<file path="config.mk">
export PLATFORM = asap7
export DESIGN_NAME = alu_4_bit
export DESIGN_NICKNAME = d
export VERILOG_FILES = /design/src/rtl/alu_4_bit.sv
export SDC_FILE = /design/constraint.sdc
export NUM_CORES = 1
export LEC_CHECK = 0
export ABC_CLOCK_PERIOD_IN_PS = 960
export BUFFER_PORTS_ARGS = -buffer_cell BUFx2_ASAP7_75t_R
export CAP_MARGIN = 25
export CORE_AREA = 1.2 1.2 5.6 5.8
export CORNER = WC
export CTS_CLUSTER_SIZE = 8
export DETAILED_ROUTE_END_ITERATION = 10
export DIE_AREA = 0 0 6.8 7
export SLEW_MARGIN = 20
export SYNTH_ARGS = -nofsm -noshare
export SYNTH_HDL_FRONTEND = slang
export SYNTH_SLANG_ARGS = --single-unit
</file>
<file path="constraint.sdc">
# times in ps, capacitances in fF
create_clock -name clk -period 960 [get_ports clk]
set_input_delay 96 -clock clk [delete_from_list [all_inputs] [get_ports clk]]
set_output_delay 96 -clock clk [all_outputs]
set_load 0.5 [all_outputs]
</file>
<file path="src/rtl/alu_4_bit.sv">
// Registered 4-bit ALU (ADD/SUB/AND/OR) with optional status flags (macro ALU_4BIT_FLAGS_EN).
// Latency: 1 core clock from an accepted in_valid to out_valid/f/flags.
// Backpressure: none; one operation accepted every cycle, in_valid=0 holds f and flags.
module alu_4_bit (
  input  logic       clk,
  input  logic       rst_n,
  input  logic       in_valid,
  input  logic [3:0] a,
  input  logic [3:0] b,
  input  logic [1:0] op,
  output logic       out_valid,
  output logic [3:0] f,
  output logic       carry,
  output logic       zero,
  output logic       neg,
  output logic       ovf
);

  localparam logic [1:0] OP_ADD = 2'b00;
  localparam logic [1:0] OP_SUB = 2'b01;
  localparam logic [1:0] OP_AND = 2'b10;
  localparam logic [1:0] OP_OR  = 2'b11;

  logic [3:0] res_f;

`ifdef ALU_4BIT_FLAGS_EN
  logic [4:0] sum5;
  logic [4:0] diff5;
  logic       res_c;
  logic       res_v;

  // Combinational result plus carry/borrow and signed overflow; bit 4 of the
  // 5-bit difference is set exactly when a < b unsigned, i.e. the borrow.
  always_comb begin
    sum5  = {1'b0, a} + {1'b0, b};
    diff5 = {1'b0, a} - {1'b0, b};
    res_f = '0;
    res_c = 1'b0;
    res_v = 1'b0;
    case (op)
      OP_ADD: begin
        res_f = sum5[3:0];
        res_c = sum5[4];
        res_v = (a[3] == b[3]) && (sum5[3] != a[3]);
      end
      OP_SUB: begin
        res_f = diff5[3:0];
        res_c = diff5[4];
        res_v = (a[3] != b[3]) && (diff5[3] != a[3]);
      end
      OP_AND:  res_f = a & b;
      OP_OR:   res_f = a | b;
      default: res_f = '0;
    endcase
  end

  // Flag registers; reset reflects f=0, so zero comes up set.
  always_ff @(posedge clk or negedge rst_n) begin
    if (!rst_n) begin
      carry <= 1'b0;
      zero  <= 1'b1;
      neg   <= 1'b0;
      ovf   <= 1'b0;
    end else if (in_valid) begin
      carry <= res_c;
      zero  <= (res_f == 4'h0);
      neg   <= res_f[3];
      ovf   <= res_v;
    end
  end
`else
  // Combinational result only; flags are not built in this configuration.
  always_comb begin
    res_f = '0;
    case (op)
      OP_ADD:  res_f = a + b;
      OP_SUB:  res_f = a - b;
      OP_AND:  res_f = a & b;
      OP_OR:   res_f = a | b;
      default: res_f = '0;
    endcase
  end

  assign carry = 1'b0;
  assign zero  = 1'b0;
  assign neg   = 1'b0;
  assign ovf   = 1'b0;
`endif

  // Result register: captures only on accepted operations, otherwise holds.
  always_ff @(posedge clk or negedge rst_n) begin
    if (!rst_n) begin
      f <= 4'h0;
    end else if (in_valid) begin
      f <= res_f;
    end
  end

  // Valid pipeline: mirrors in_valid one cycle later.
  always_ff @(posedge clk or negedge rst_n) begin
    if (!rst_n) begin
      out_valid <= 1'b0;
    end else begin
      out_valid <= in_valid;
    end
  end

endmodule

</file>
<file path="asap7_excerpts/config.mk">
# From asap7/config.mk (excerpt)
# The design's config.mk overrides what is set with ?=.
export DONT_USE_CELLS          = *x1p*_ASAP7* *xp*_ASAP7*
export DONT_USE_CELLS          += SDF* ICG*
export IO_PLACER_H             ?= M4
export IO_PLACER_V             ?= M5
export PLACE_DENSITY ?= 0.60
export MIN_ROUTING_LAYER       ?= M2
export MIN_CLK_ROUTING_LAYER   ?= M4
export MAX_ROUTING_LAYER       ?= M7
</file>
<file path="asap7_excerpts/tech.lef">
# From asap7/lef/asap7_tech_1x_201209.lef (excerpt)
LAYER M2
  TYPE ROUTING ;
  DIRECTION HORIZONTAL ;
  WIDTH 0.018 ;
  PITCH 0.045 0.036 ;
END M2
LAYER M3
  TYPE ROUTING ;
  DIRECTION VERTICAL ;
  PITCH 0.036 ;
  WIDTH 0.018 ;
END M3
LAYER M4
  TYPE ROUTING ;
  DIRECTION HORIZONTAL ;
  PITCH 0.048 ;
  WIDTH 0.024 ;
END M4
LAYER M5
  TYPE ROUTING ;
  DIRECTION VERTICAL ;
  PITCH 0.048 ;
  WIDTH 0.024 ;
END M5
LAYER M6
  TYPE ROUTING ;
  DIRECTION HORIZONTAL ;
  PITCH 0.064 ;
  WIDTH 0.032 ;
END M6
LAYER M7
  TYPE ROUTING ;
  DIRECTION VERTICAL ;
  PITCH 0.064 ;
  WIDTH 0.032 ;
  TYPE ROUTING ;
  DIRECTION VERTICAL ;
END M7
# From asap7/lef/asap7sc7p5t_28_R_1x_220121a.lef (excerpt)
SITE asap7sc7p5t
  CLASS CORE ;
  SIZE 0.054 BY 0.270 ;
END asap7sc7p5t
</file>
<file path="asap7_excerpts/setRC.tcl">
# From asap7/setRC.tcl (excerpt)
# Resistance in kohm and capacitance in fF, per um of wire. Final timing uses extracted values instead.
set_layer_rc -layer M2 -resistance 4.62311E-02 -capacitance 1.84542E-01
set_layer_rc -layer M3 -resistance 3.63251E-02 -capacitance 1.53955E-01
set_layer_rc -layer M4 -resistance 2.03083E-02 -capacitance 1.89434E-01
set_layer_rc -layer M5 -resistance 1.93005E-02 -capacitance 1.71593E-01
set_layer_rc -layer M6 -resistance 1.18619E-02 -capacitance 1.76146E-01
set_layer_rc -layer M7 -resistance 1.25311E-02 -capacitance 1.47030E-01
set_wire_rc -signal -resistance 3.23151E-02 -capacitance 1.73323E-01
set_wire_rc -clock -resistance 5.13971E-02 -capacitance 1.44549E-01
</file>
<file path="asap7_excerpts/cells.lib">
/* Excerpt of the cell library that the flow read, with its values unchanged. Cells: for some kinds
   of gate, the type with the most total area after synthesis of the first run. Some cells of the
   worst setup path after synthesis of the first run are included. Delay tables are given for some
   arcs of that path, cut to the rows and columns near its slews and loads. Where several tables fit
   an arc's edges, the slowest sets its delay; tables that set no delay on this path are left out.
   The other tables are samples, cut to their first index points. Units and nominal conditions, the
   same in each file, are given once. Other cells, attributes and tables are omitted. */
/* asap7/lib/NLDM/asap7sc7p5t_INVBUF_RVT_SS_nldm_220122.lib.gz */
library (asap7sc7p5t_INVBUF_RVT_SS_nldm_211120) {
  delay_model : table_lookup;
  capacitive_load_unit (1,ff);
  leakage_power_unit : "1pW";
  time_unit : "1ps";
  voltage_unit : "1V";
  nom_temperature : 100;
  nom_voltage : 0.63;
  operating_conditions (PVT_0P63V_100C) {
    process : 1;
    temperature : 100;
    voltage : 0.63;
  }
  lu_table_template (delay_template_7x7_x1) {
    variable_1 : input_net_transition;
    variable_2 : total_output_net_capacitance;
  }
  cell (INVx1_ASAP7_75t_R) {
    area : 0.04374;
    leakage_power () {
      value : 707.158;
    }
    pin (Y) {
      direction : output;
      function : "!A";
      timing () {
        related_pin : "A";
        timing_sense : negative_unate;
        timing_type : combinational;
        cell_rise (delay_template_7x7_x1) {
          index_1 ("5, 10, 20");
          index_2 ("1.44, 2.88");
          values ( \
            "14.6233, 23.8787", \
            "16.4251, 25.6911", \
            "20.0288, 29.3156" \
          );
        }
      }
    }
    pin (A) {
      direction : input;
      capacitance : 0.578766;
    }
  }
}
/* asap7/lib/NLDM/asap7sc7p5t_OA_RVT_SS_nldm_211120.lib.gz */
library (asap7sc7p5t_OA_RVT_SS_nldm_211120) {
  lu_table_template (delay_template_7x7_x1) {
    variable_1 : input_net_transition;
    variable_2 : total_output_net_capacitance;
  }
  cell (OA21x2_ASAP7_75t_R) {
    area : 0.10206;
    pin (Y) {
      direction : output;
      function : "(A1 * B) + (A2 * B)";
      timing () {
        related_pin : "A2";
        timing_sense : positive_unate;
        timing_type : combinational;
        cell_rise (delay_template_7x7_x1) {
          index_1 ("20, 40, 80");
          index_2 ("1.44, 2.88");
          values ( \
            "34.4244, 40.1702", \
            "40.7443, 46.4653", \
            "50.5105, 56.3339" \
          );
        }
      }
    }
    pin (A1) {
      direction : input;
      capacitance : 0.513005;
    }
    pin (A2) {
      direction : input;
      capacitance : 0.542924;
    }
    pin (B) {
      direction : input;
      capacitance : 0.531608;
    }
  }
  cell (OA222x2_ASAP7_75t_R) {
    area : 0.17496;
    pin (Y) {
      direction : output;
      function : "(A1 * B1 * C1) + (A1 * B1 * C2) + (A1 * B2 * C1) + (A1 * B2 * C2) + (A2 * B1 * C1) + (A2 * B1 * C2) + (A2 * B2 * C1) + (A2 * B2 * C2)";
      timing () {
        related_pin : "B2";
        timing_sense : positive_unate;
        timing_type : combinational;
        when : "(!A1 * A2 * !B1 * !C1 * C2)";
        cell_rise (delay_template_7x7_x1) {
          index_1 ("20, 40");
          index_2 ("1.44, 2.88");
          values ( \
            "52.7994, 59.8547", \
            "58.0376, 65.107" \
          );
        }
      }
    }
    pin (A1) {
      direction : input;
      capacitance : 0.547698;
    }
    pin (A2) {
      direction : input;
      capacitance : 0.503609;
    }
    pin (B1) {
      direction : input;
      capacitance : 0.502966;
    }
    pin (B2) {
      direction : input;
      capacitance : 0.459645;
    }
    pin (C1) {
      direction : input;
      capacitance : 0.506426;
    }
    pin (C2) {
      direction : input;
      capacitance : 0.476348;
    }
  }
}
/* asap7/lib/NLDM/asap7sc7p5t_SEQ_RVT_SS_nldm_220123.lib */
library (asap7sc7p5t_SEQ_RVT_SS_nldm_220123) {
  power_lut_template (passive_power_template_7x1) {
    variable_1 : input_transition_time;
  }
  cell (DFFASRHQNx1_ASAP7_75t_R) {
    area : 0.37908;
    leakage_power () {
      value : 4004.39;
    }
    pin (QN) {
      direction : output;
      function : "IQN";
    }
    pin (CLK) {
      direction : input;
      capacitance : 0.433982;
      internal_power () {
        when : "(!D * !RESETN * !SETN * !QN)";
        rise_power (passive_power_template_7x1) {
          index_1 ("5, 10, 20");
          values ( \
            "0.212268, 0.210696, 0.208206" \
          );
        }
      }
    }
    pin (D) {
      direction : input;
      capacitance : 0.527811;
    }
    pin (RESETN) {
      direction : input;
      capacitance : 0.704025;
    }
    pin (SETN) {
      direction : input;
      capacitance : 1.02641;
    }
    ff (IQN,IQNN) {
      clear : "!SETN";
      clocked_on : "CLK";
      next_state : "!D";
      preset : "!RESETN";
    }
  }
}
/* asap7/lib/NLDM/asap7sc7p5t_SIMPLE_RVT_SS_nldm_211120.lib.gz */
library (asap7sc7p5t_SIMPLE_RVT_SS_nldm_211120) {
  lu_table_template (delay_template_7x7_x1) {
    variable_1 : input_net_transition;
    variable_2 : total_output_net_capacitance;
  }
  power_lut_template (power_template_7x7_x1) {
    variable_1 : input_transition_time;
    variable_2 : total_output_net_capacitance;
  }
  cell (FAx1_ASAP7_75t_R) {
    area : 0.20412;
    pin (CON) {
      direction : output;
      function : "(!A * !B) + (!A * !CI) + (!B * !CI)";
      timing () {
        related_pin : "B";
        timing_sense : negative_unate;
        timing_type : combinational;
        when : "(!A * CI)";
        cell_rise (delay_template_7x7_x1) {
          index_1 ("20, 40");
          index_2 ("1.44, 2.88, 5.76");
          values ( \
            "44.8425, 63.7825, 100.404", \
            "50.8346, 69.5097, 106.348" \
          );
        }
      }
    }
    pin (SN) {
      direction : output;
      function : "(A * B * !CI) + (A * !B * CI) + (!A * B * CI) + (!A * !B * !CI)";
    }
    pin (A) {
      direction : input;
      capacitance : 1.68142;
    }
    pin (B) {
      direction : input;
      capacitance : 1.83977;
    }
    pin (CI) {
      direction : input;
      capacitance : 1.3961;
    }
  }
  cell (NAND2x1_ASAP7_75t_R) {
    area : 0.08748;
    leakage_power () {
      value : 1019.9;
    }
    pin (Y) {
      direction : output;
      function : "(!A) + (!B)";
    }
    pin (A) {
      direction : input;
      capacitance : 0.924899;
    }
    pin (B) {
      direction : input;
      capacitance : 0.924444;
    }
  }
  cell (XNOR2x1_ASAP7_75t_R) {
    area : 0.17496;
    leakage_power () {
      value : 3323.63;
    }
    pin (Y) {
      direction : output;
      function : "(A * B) + (!A * !B)";
      timing () {
        related_pin : "A";
        timing_sense : positive_unate;
        timing_type : combinational;
        when : "B";
        cell_rise (delay_template_7x7_x1) {
          index_1 ("20, 40, 80");
          index_2 ("0.72, 1.44");
          values ( \
            "32.1483, 35.2564", \
            "38.2781, 41.4944", \
            "47.9621, 51.3256" \
          );
        }
      }
      timing () {
        related_pin : "A";
        timing_sense : negative_unate;
        timing_type : combinational;
        when : "!B";
        cell_rise (delay_template_7x7_x1) {
          index_1 ("40, 80");
          index_2 ("0.72, 1.44, 2.88");
          values ( \
            "24.4234, 30.1153, 39.4621", \
            "31.3503, 38.6115, 51.0756" \
          );
        }
      }
      internal_power () {
        related_pin : "B";
        when : "!A";
        rise_power (power_template_7x7_x1) {
          index_1 ("5, 10");
          index_2 ("0.72, 1.44, 2.88");
          values ( \
            "0.231946, 0.232779, 0.233461", \
            "0.229347, 0.230147, 0.231665" \
          );
        }
      }
    }
    pin (A) {
      direction : input;
      capacitance : 1.3931;
    }
    pin (B) {
      direction : input;
      capacitance : 1.40192;
    }
  }
}
</file>
### After elaboration in Yosys (flattened, before gate mapping)

Index checks and enable logic that the tools add are counted.

| word-level totals | value |
|---|---|
| register bits after elaboration | 5 |
| input port bits | 13 |
| output and inout bits | 9 |
| logic and storage cells | 11 |

| operators by class | value |
|---|---|
| $add $sub $neg | 2 |
| eq/ne operators | 3 |
| muxes and demuxes | 1 |
| bitwise gates (word level) | 2 |
| reductions and logical operators | 1 |

Operators by type and width:

| cell | number |
|---|---|
| $pmux 4 s4 | 1 |
| $add 4x4->4 | 1 |
| $and 4x4->4 | 1 |
| $eq 2x2->1 const B | 2 |
| $or 4x4->4 | 1 |
| $sub 4x4->4 | 1 |
| $eq 2x1->1 const B | 1 |
| $logic_not 2->1 | 1 |

### Logic depth before layout (Yosys ltp)

Gate-level depths: netlist of the first run.

| depth | value |
|---|---|
| depth in word-level cells | 2 |
| depth in mapped cells | 8 |

### Least setup slack after synthesis of the first run

OpenSTA, ideal clock, no wires.

| timing | value |
|---|---|
| path type | input -> register |
| start point | input op[0] |
| end point | register f[3] |
| arrival time | 429.0 ps |
| data required time | 924.4 ps |
| path slack | 495.4 ps |
| stages | 8 |
| cell sequence | INVx1 -> OA21x2 -> XNOR2x2 -> FAx1 -> FAx1 -> XNOR2x1 -> XNOR2x1 -> OA222x2 |

| on the way | value |
|---|---|
| longest elaborated chain between the ends | 2 |
| elaborated cells between the ends (all ways) | 5 |
| those cells by class | eq/ne: 3; mux: 1; reduce/logical: 1 |

Ends and longest elaborated chain:

| item | line | text |
|---|---|---|
| from (decl) | 10 | `input logic [1:0] op,` |
| $eq 2x2->1, or another cell as far along | 75 | `case (op)` |
| $pmux 4 s4 (*) | 75 |  |
| to (signal assigned) | 95 | `f <= res_f;` |
| to (decl) | 12 | `output logic [3:0] f,` |

Mark *: on every way between the ends. The rest lies on a longest branch, timed or not.
A chain may end at the register's enable or synchronous reset.

### Worst setup path after layout of the first run

Same ends and word-level chain as after synthesis.

### Cells and area after synthesis of the first run, for the excerpt's cell types

Instances and area:

| cell type | number | area (µm²) |
|---|---|---|
| DFFASRHQNx1 | 5 | 1.895 |
| XNOR2x1 | 3 | 0.525 |
| INVx1 | 10 | 0.437 |
| NAND2x1 | 5 | 0.437 |
| FAx1 | 2 | 0.408 |
| OA21x2 | 3 | 0.306 |
| OA222x2 | 1 | 0.175 |
| types not in the excerpt (13) | 22 | 2.172 |
| all cells | 51 | 6.357 |

### Slew, load and delay along the worst setup path after synthesis of the first run

OpenSTA, ideal clock, no wires.

| start of the path | value |
|---|---|
| path type | input -> register |
| input arrival | 96.0 ps |

Arcs:

| cell type | timing arc | edge in and out | slew at the input (ps) | fanout | load (fF) | cell delay (ps) |
|---|---|---|---|---|---|---|
| INVx1 | A to Y | fall to rise | 0.0 | 3 | 2.03 | 16.6 |
| OA21x2 | A2 to Y | rise to rise | 32.3 | 1 | 0.86 | 36.0 |
| XNOR2x2 | B to Y | rise to fall | 15.3 | 1 | 1.84 | 56.1 |
| FAx1 | B to CON | fall to rise | 21.0 | 1 | 1.84 | 50.4 |
| FAx1 | B to CON | rise to fall | 83.7 | 1 | 1.39 | 53.5 |
| XNOR2x1 | A to Y | fall to rise | 58.2 | 1 | 1.38 | 33.5 |
| XNOR2x1 | A to Y | rise to rise | 42.5 | 1 | 0.46 | 37.7 |
| OA222x2 | B2 to Y | rise to rise | 23.7 | 1 | 0.53 | 49.3 |

| at the end point | value |
|---|---|
| arrival time | 429.0 ps |
| data required time | 924.4 ps |
| path slack | 495.4 ps |

==> results of run 1 <==
[layout by cell type, fill, tap and decap left out, types with 3 or more instances in the layout]
cell	netlist	layout
XNOR2x1	3	3
AO21x1	3	3
NAND2x1	5	5
OA21x2	3	3
TIELOx1	1	4
BUFx2	4	21
DFFASRHQNx1	5	5
INVx1	10	10
TIEHIx1	1	5
[per-stage QoR]
stage,power (mW),hold WS [ps]
floorplan,0.00996,67.8
global placement,0.0120,93.1
detailed placement,0.0121,93.3
CTS,0.0173,35.7
global route,0.0182,32.4
finish,0.0171,36.2
[registers in the layout (all words and copies together) (netlist names)]
signal / cells
f: 4
out_valid: 1
[synthesized netlist by cell type]
library cell  instances
OR3x1                 2
OAI22x1               1
AND2x2                2
NAND2x1               5
AO221x1               1
TIEHIx1               1
OA21x2                3
OA211x2               1
FAx1                  2
XNOR2x1               3
TIELOx1               1
DFFASRHQNx1           5
AO21x1                3
OA222x2               1
XNOR2x2               2
MAJx2                 2
OR2x2                 1
AND4x1                1
BUFx2                 4
INVx1                10
[how the worst max path moves through the flow]
stage	start	to	slack (ps)
finish	op[0]	f[3]	493
global route	op[0]	f[3]	481
CTS	op[0]	f[3]	490
detailed placement	op[0]	f[3]	432
global placement	op[0]	f[3]	439
floorplan	op[0]	f[3]	495
[cells by family (layout without fill, tap and decap cells)]
kind of cell               Yosys count  after routing  share of synthesized area, %
other                                2              9                          1.38
xor gates and xnor gates             5              5                          13.3
AOI/OAI and AO/OA                   10             10                          18.1
DFF                                  5              5                          29.8
buffers and inverters               14             31                          11.5
and+or+nand+nor                     11             11                          15.4
adders and majority gates            4              4                          10.6
[critical path, stage by stage]
cell and delay, ps:
BUFx2 33, INVx1 28, OA21x2 39, XNOR2x2 57, FAx1 54, FAx1 55, XNOR2x1 35, XNOR2x1 39
OA222x2 50
[power breakdown]
part | switching [mW] | leakage, nW | total (mW) | internal, mW
Clock | 0.00189 | 3.77 | 0.00514 | 0.00324
Combinational | 0.00305 | 52.7 | 0.00681 | 0.00370
Sequential | 0.000191 | 12.5 | 0.00514 | 0.00494
Total | 0.00514 | 69.0 | 0.0171 | 0.0119
[final cells by class]
class / instances / area, sq um
Clock buffer: 4 / 0.292
Timing Repair Buffer: 17 / 1.24
Fill cell: 120 / 9.83
Tie cell: 9 / 0.394
Tap cell: 32 / 0.933
Inverter: 10 / 0.437
Sequential cell: 5 / 1.90
Multi-Input combinational cell: 30 / 3.65
[routing by layer]
metal	share of wire (%)	global-route usage, %	vias up
M1	-	-	189
M2	30	6.48	246
M3	44	5.56	26
M4	18	3.43	11
M5	5.2	2.13	0
M6	0	0	0
M7	0	0	-
==> impl_metrics.env, run 1 <==
export IMPL_globalplace_congestion=0.470
export IMPL_m3_length_microns=51
export IMPL_layout_setup_ws_ps=493
export IMPL_yosysUniqueCellTypes=20
export IMPL_dp_hpwl_microns=104
export IMPL_netlist_area_sq_um=6.36
export IMPL_ys_top_cells_by_area="DFFASRHQNx1 30%, XNOR2x1 8.3%, INVx1 6.9%"
export IMPL_fmax_ghz=2.14
export IMPL_maxSlewHeadroom_pct=71.8
export IMPL_grt_pass1_vias=501
export IMPL_die_height_microns=7
export IMPL_row_count=16
export IMPL_worst_pin_slew_ps=90.3
export IMPL_clk_latency_ps=51
export IMPL_ys_ff_latch=5
export IMPL_drt_iter0_markers=12
export IMPL_drc=0
export IMPL_grt_max_degree=9
export IMPL_place_inst=103
export IMPL_reg2reg_slack_ps=770
export IMPL_cp_end_kind="flip-flop"
export IMPL_cp_arrival_ps=487
export IMPL_design_area_sq_um=8.84
export IMPL_syn_inst=51
export IMPL_reg2reg_depth=2
export IMPL_wl_microns=115
export IMPL_seq_area_frac_synth_pct=29.8
export IMPL_wl_per_cell_microns=1.07
export IMPL_grt_pass1_wl_microns=208
export IMPL_dpl_cell_area_sq_um=8.54
export IMPL_setup_tns_ps=0
export IMPL_clk_pin_slew_worst_paths_ps=19
export IMPL_port_buffers=17
export IMPL_worstSetupPathType="input pin to flip-flop"
export IMPL_status="complete, no violations"
export IMPL_postCtsSetupBuffers=0
export IMPL_cts_buffer_depth=2
export IMPL_core_sq_um=18.7
export IMPL_wl_m4_microns=21
export IMPL_tritoncts="built"
export IMPL_die_w_microns=6.80
export IMPL_viasPerCell=4.41
export IMPL_area_delta_synth_final_pct=39.0
export IMPL_cts_sinks=5
export IMPL_final_period_utilization_pct=48.7
export IMPL_grt_use_total_pct=3.49
export IMPL_r2r_start="f[3]"
export IMPL_postCtsHoldBufs=0
export IMPL_hold_viol_final=0
export IMPL_synth_warning_count=1
export IMPL_path_max_fanout=5
export IMPL_wirelength_m2_microns=35
export IMPL_synth_top_cell_by_area="DFFASRHQNx1"
export IMPL_rsz0062_at_grt="false"
export IMPL_required_ps=980
export IMPL_netlist_area_leader_share_pct=29.8
export IMPL_p_per_area_nw_per_um2=1930
export IMPL_hold_path_class="input pin to asynchronous set/reset pin"
export IMPL_max_vdd_ir_drop_uv=591
export IMPL_n_antenna_cell=0
export IMPL_drv_slew=0
export IMPL_setup_viol=0
export IMPL_final_nets=91
export IMPL_stdcell_count=107
export IMPL_start_util_pct=34.1
export IMPL_cp_start_kind="input pin"
export IMPL_dr_pass1_iters=2
export IMPL_max_cap_viol_count=0
export IMPL_grt_overflow=0
export IMPL_post_cts_resized=0
export IMPL_r2r_end="f[3]"
export IMPL_syn_area_per_cell_sq_um=0.125
export IMPL_cts_buffers=3
export IMPL_final_layout_size_suffix_gt1_share_pct=44.0
export IMPL_post_route_util_pct=47.3
export IMPL_h_tree_depth=1
export IMPL_p_leak_nw=69.0
export IMPL_period_needed_ps=467
export IMPL_route_vias_total=472
export IMPL_pre_cts_ws_ps=432
export IMPL_ioPinCount=22
export IMPL_die_area_sq_um=47.6
export IMPL_clockRootBuffer="BUFx2"
export IMPL_finalClockSkew_ps=0
export IMPL_ant_nets=0
Power figures use the tool's default switching activity.
==> run 2: changes to the inputs <==
ABC_CLOCK_PERIOD_IN_PS = 420   (was 960)
clock period = 420 ps   (was 960 ps; I/O delays follow)
==> run 2 against run 1 <==
Sequential cell count unchanged. Combinational power rose by 130%. Hold slack got worse by 30 ps. Sequential share of layout area decreased by 0.85 points. Wire length down 6.1%. Largest power group unchanged. Clock skew is the same. First-iteration DRC count down 58%. Die area is the same. Highest routed layer unchanged. Final cell count increased by 4.7%. Via count up 2.5%. Sequential power increased by 130%. Critical path depth did not move.
==> impl_metrics.env, run 2 (same netlist as run 1, synthesis figures left out) <==
export IMPL_status="complete, no violations"
export IMPL_drc=0
export IMPL_tritoncts="built"
export IMPL_period_needed_ps=383
export IMPL_die_w_microns=6.80
export IMPL_reg2reg_slack_ps=231
export IMPL_n_antenna_cell=0
export IMPL_worstSetupPathType="input pin to flip-flop"
export IMPL_p_sw_share_pct=29.6
export IMPL_wl_microns=108
export IMPL_layout_common_cells="26 x BUFx2, 10 x INVx1, 5 x NAND2x1, 5 x DFFASRHQNx1, 5 x TIEHIx1"
export IMPL_switchingPower_uw=11.6
export IMPL_stdcell_count=112
export IMPL_grt_busiest_layer="M3"
export IMPL_ioPinCount=22
export IMPL_final_common_cell="BUFx2"
export IMPL_grtUsagem4_pct=3.61
export IMPL_cts_sinks=5
export IMPL_holdWs_ps=6.32
export IMPL_cts_buffers=3
export IMPL_pwr_share_seq_pct=29.8
export IMPL_clk_pin_slew_worst_paths_ps=17
export IMPL_path_buf_inv=2
export IMPL_globalplace_congestion=0.451
export IMPL_die_height_microns=7
export IMPL_p_int_uw=27.6
export IMPL_combPwrFrac_pct=40.8
export IMPL_core_sq_um=18.7
export IMPL_finalPower_uw=39.3
export IMPL_maxSlewHeadroom_pct=73.8
export IMPL_fillCellCount=121
export IMPL_slowest_stage="XNOR2x2"
export IMPL_row_count=16
export IMPL_grt_max_degree=9
export IMPL_final_period_utilization_pct=91.1
export IMPL_largest_registers="f: 4 flops, out_valid: 1 flops"
export IMPL_dp_hpwl_microns=104
export IMPL_crit_family="XOR/XNOR gates"
export IMPL_cts_buffer_depth=2
export IMPL_cp_arrival_ps=402
export IMPL_postCtsSetupBuffers=0
export IMPL_largest_register_ffs=4
export IMPL_h_tree_depth=1
export IMPL_worst_pin_slew_ps=83.7
export IMPL_path_max_fanout=2
export IMPL_fmax_ghz=2.61
export IMPL_route_vias_total=484
export IMPL_cp_start_kind="input pin"
export IMPL_finalClockSkew_ps=0
export IMPL_p_leak_nw=73.7
export IMPL_required_ps=439
export IMPL_clockRootBuffer="BUFx2"
export IMPL_grt_overflow=0
export IMPL_grt_use_total_pct=3.33
export IMPL_die_area_sq_um=47.6
export IMPL_cp_slowest_stage_delay_ps=57
export IMPL_ant_nets=0
export IMPL_clkPwrFrac_pct=29.4
export IMPL_area_delta_synth_final_pct=44.7
export IMPL_post_route_util_pct=49.3
export IMPL_cp_end_kind="flip-flop"
export IMPL_hold_path_class="input pin to asynchronous set/reset pin"
export IMPL_clk_latency_ps=51
export IMPL_setup_tns_ps=0
export IMPL_use_m3_pct=5.76
export IMPL_multi_input_area_sq_um=3.65
export IMPL_max_vdd_ir_drop_uv=1120
export IMPL_dr_pass1_iters=2
export IMPL_start_util_pct=34.1
export IMPL_drv_slew=0
export IMPL_port_buffers=17
export IMPL_max_flop_register="f"
export IMPL_wl_per_cell_microns=0.964
export IMPL_max_cap_viol_count=0
export IMPL_cp_cell_sequence="BUFx2, INVx1, OA21x2, XNOR2x2, FAx1, FAx1, XNOR2x1, XNOR2x1, OA222x2"
export IMPL_p_per_area_nw_per_um2=4270
export IMPL_regArea_sq_um=1.90
export IMPL_final_layout_size_suffix_gt1_share_pct=47.5
export IMPL_grt_pass1_wl_microns=193
export IMPL_setup_viol=0
export IMPL_viasPerCell=4.32
export IMPL_rsz0062_at_grt="false"
export IMPL_grt_pass1_vias=520
export IMPL_hold_viol_final=0
export IMPL_final_nets=96
export IMPL_place_inst=107
export IMPL_drt_iter0_markers=5
export IMPL_m2_usage_pct=4.75
-- run 2: cell count changes in the layout (fill, tap and decap cells not counted), sizes merged --
cell / delta
BUF: +5
-- run 2: cell type report --
cell class | count | area share [%]
Clock buffer | 4 | 3.17
Tie cell | 9 | 4.28
Multi-Input combinational cell | 30 | 39.6
Sequential cell | 5 | 20.6
Tap cell | 32 | 10.1
Timing Repair Buffer | 22 | 17.4
Inverter | 10 | 4.75
-- run 2: what timing repair did --
action,in CTS,in global routing
endpoints found under the hold margin,5,0
hold buffers,1,0
resized for setup,0,0
setup endpoints to repair,0,0
-- run 2: per-stage QoR --
stage / worst slack, ps / area, sq um
floorplan: 9.35 / 6.66
global placement: -18.9 / 8.84
detailed placement: -19.7 / 8.84
CTS: 35.7 / 9.20
global route: 29.3 / 9.20
finish: 37.2 / 9.20
-- run 2: path summary, 6_finish.rpt --
kind,startpoint,end,cells after the start
setup / recovery,op[0],f[3],9
min in group clk,in_valid,out_valid,1
setup reg to reg,f[3],f[3],2
max in group asynchronous,rst_n,f[0],2
hold reg to reg,f[1],f[1],2
hold / removal,rst_n,f[3],2
-- run 2: layer usage --
metal / vias up / wire [microns] / part of all wire, %
M1: 199 / - / -
M2: 244 / 30 / 28
M3: 29 / 43 / 40
M4: 12 / 23 / 21
M5: 0 / 9 / 8.3
M6: 0 / 0 / 0
M7: - / 0 / 0
-- run 2: worst register-to-register path, stage delays in order, from the launching register on --
cell and delay, ps:
DFFASRHQNx1 85, INVx1 25, OA222x2 50
-- run 2: power by group through the flow --
stage / logic, mW / registers [mW] / clock network (mW)
2_1_floorplan: 0.0109 / 0.0118 / 0
3_3_place_gp: 0.0160 / 0.0119 / 0
3_5_place_dp: 0.0161 / 0.0119 / 0
4_1_cts: 0.0162 / 0.0117 / 0.0117
5_1_grt: 0.0172 / 0.0118 / 0.0127
6_report: 0.0160 / 0.0117 / 0.0116
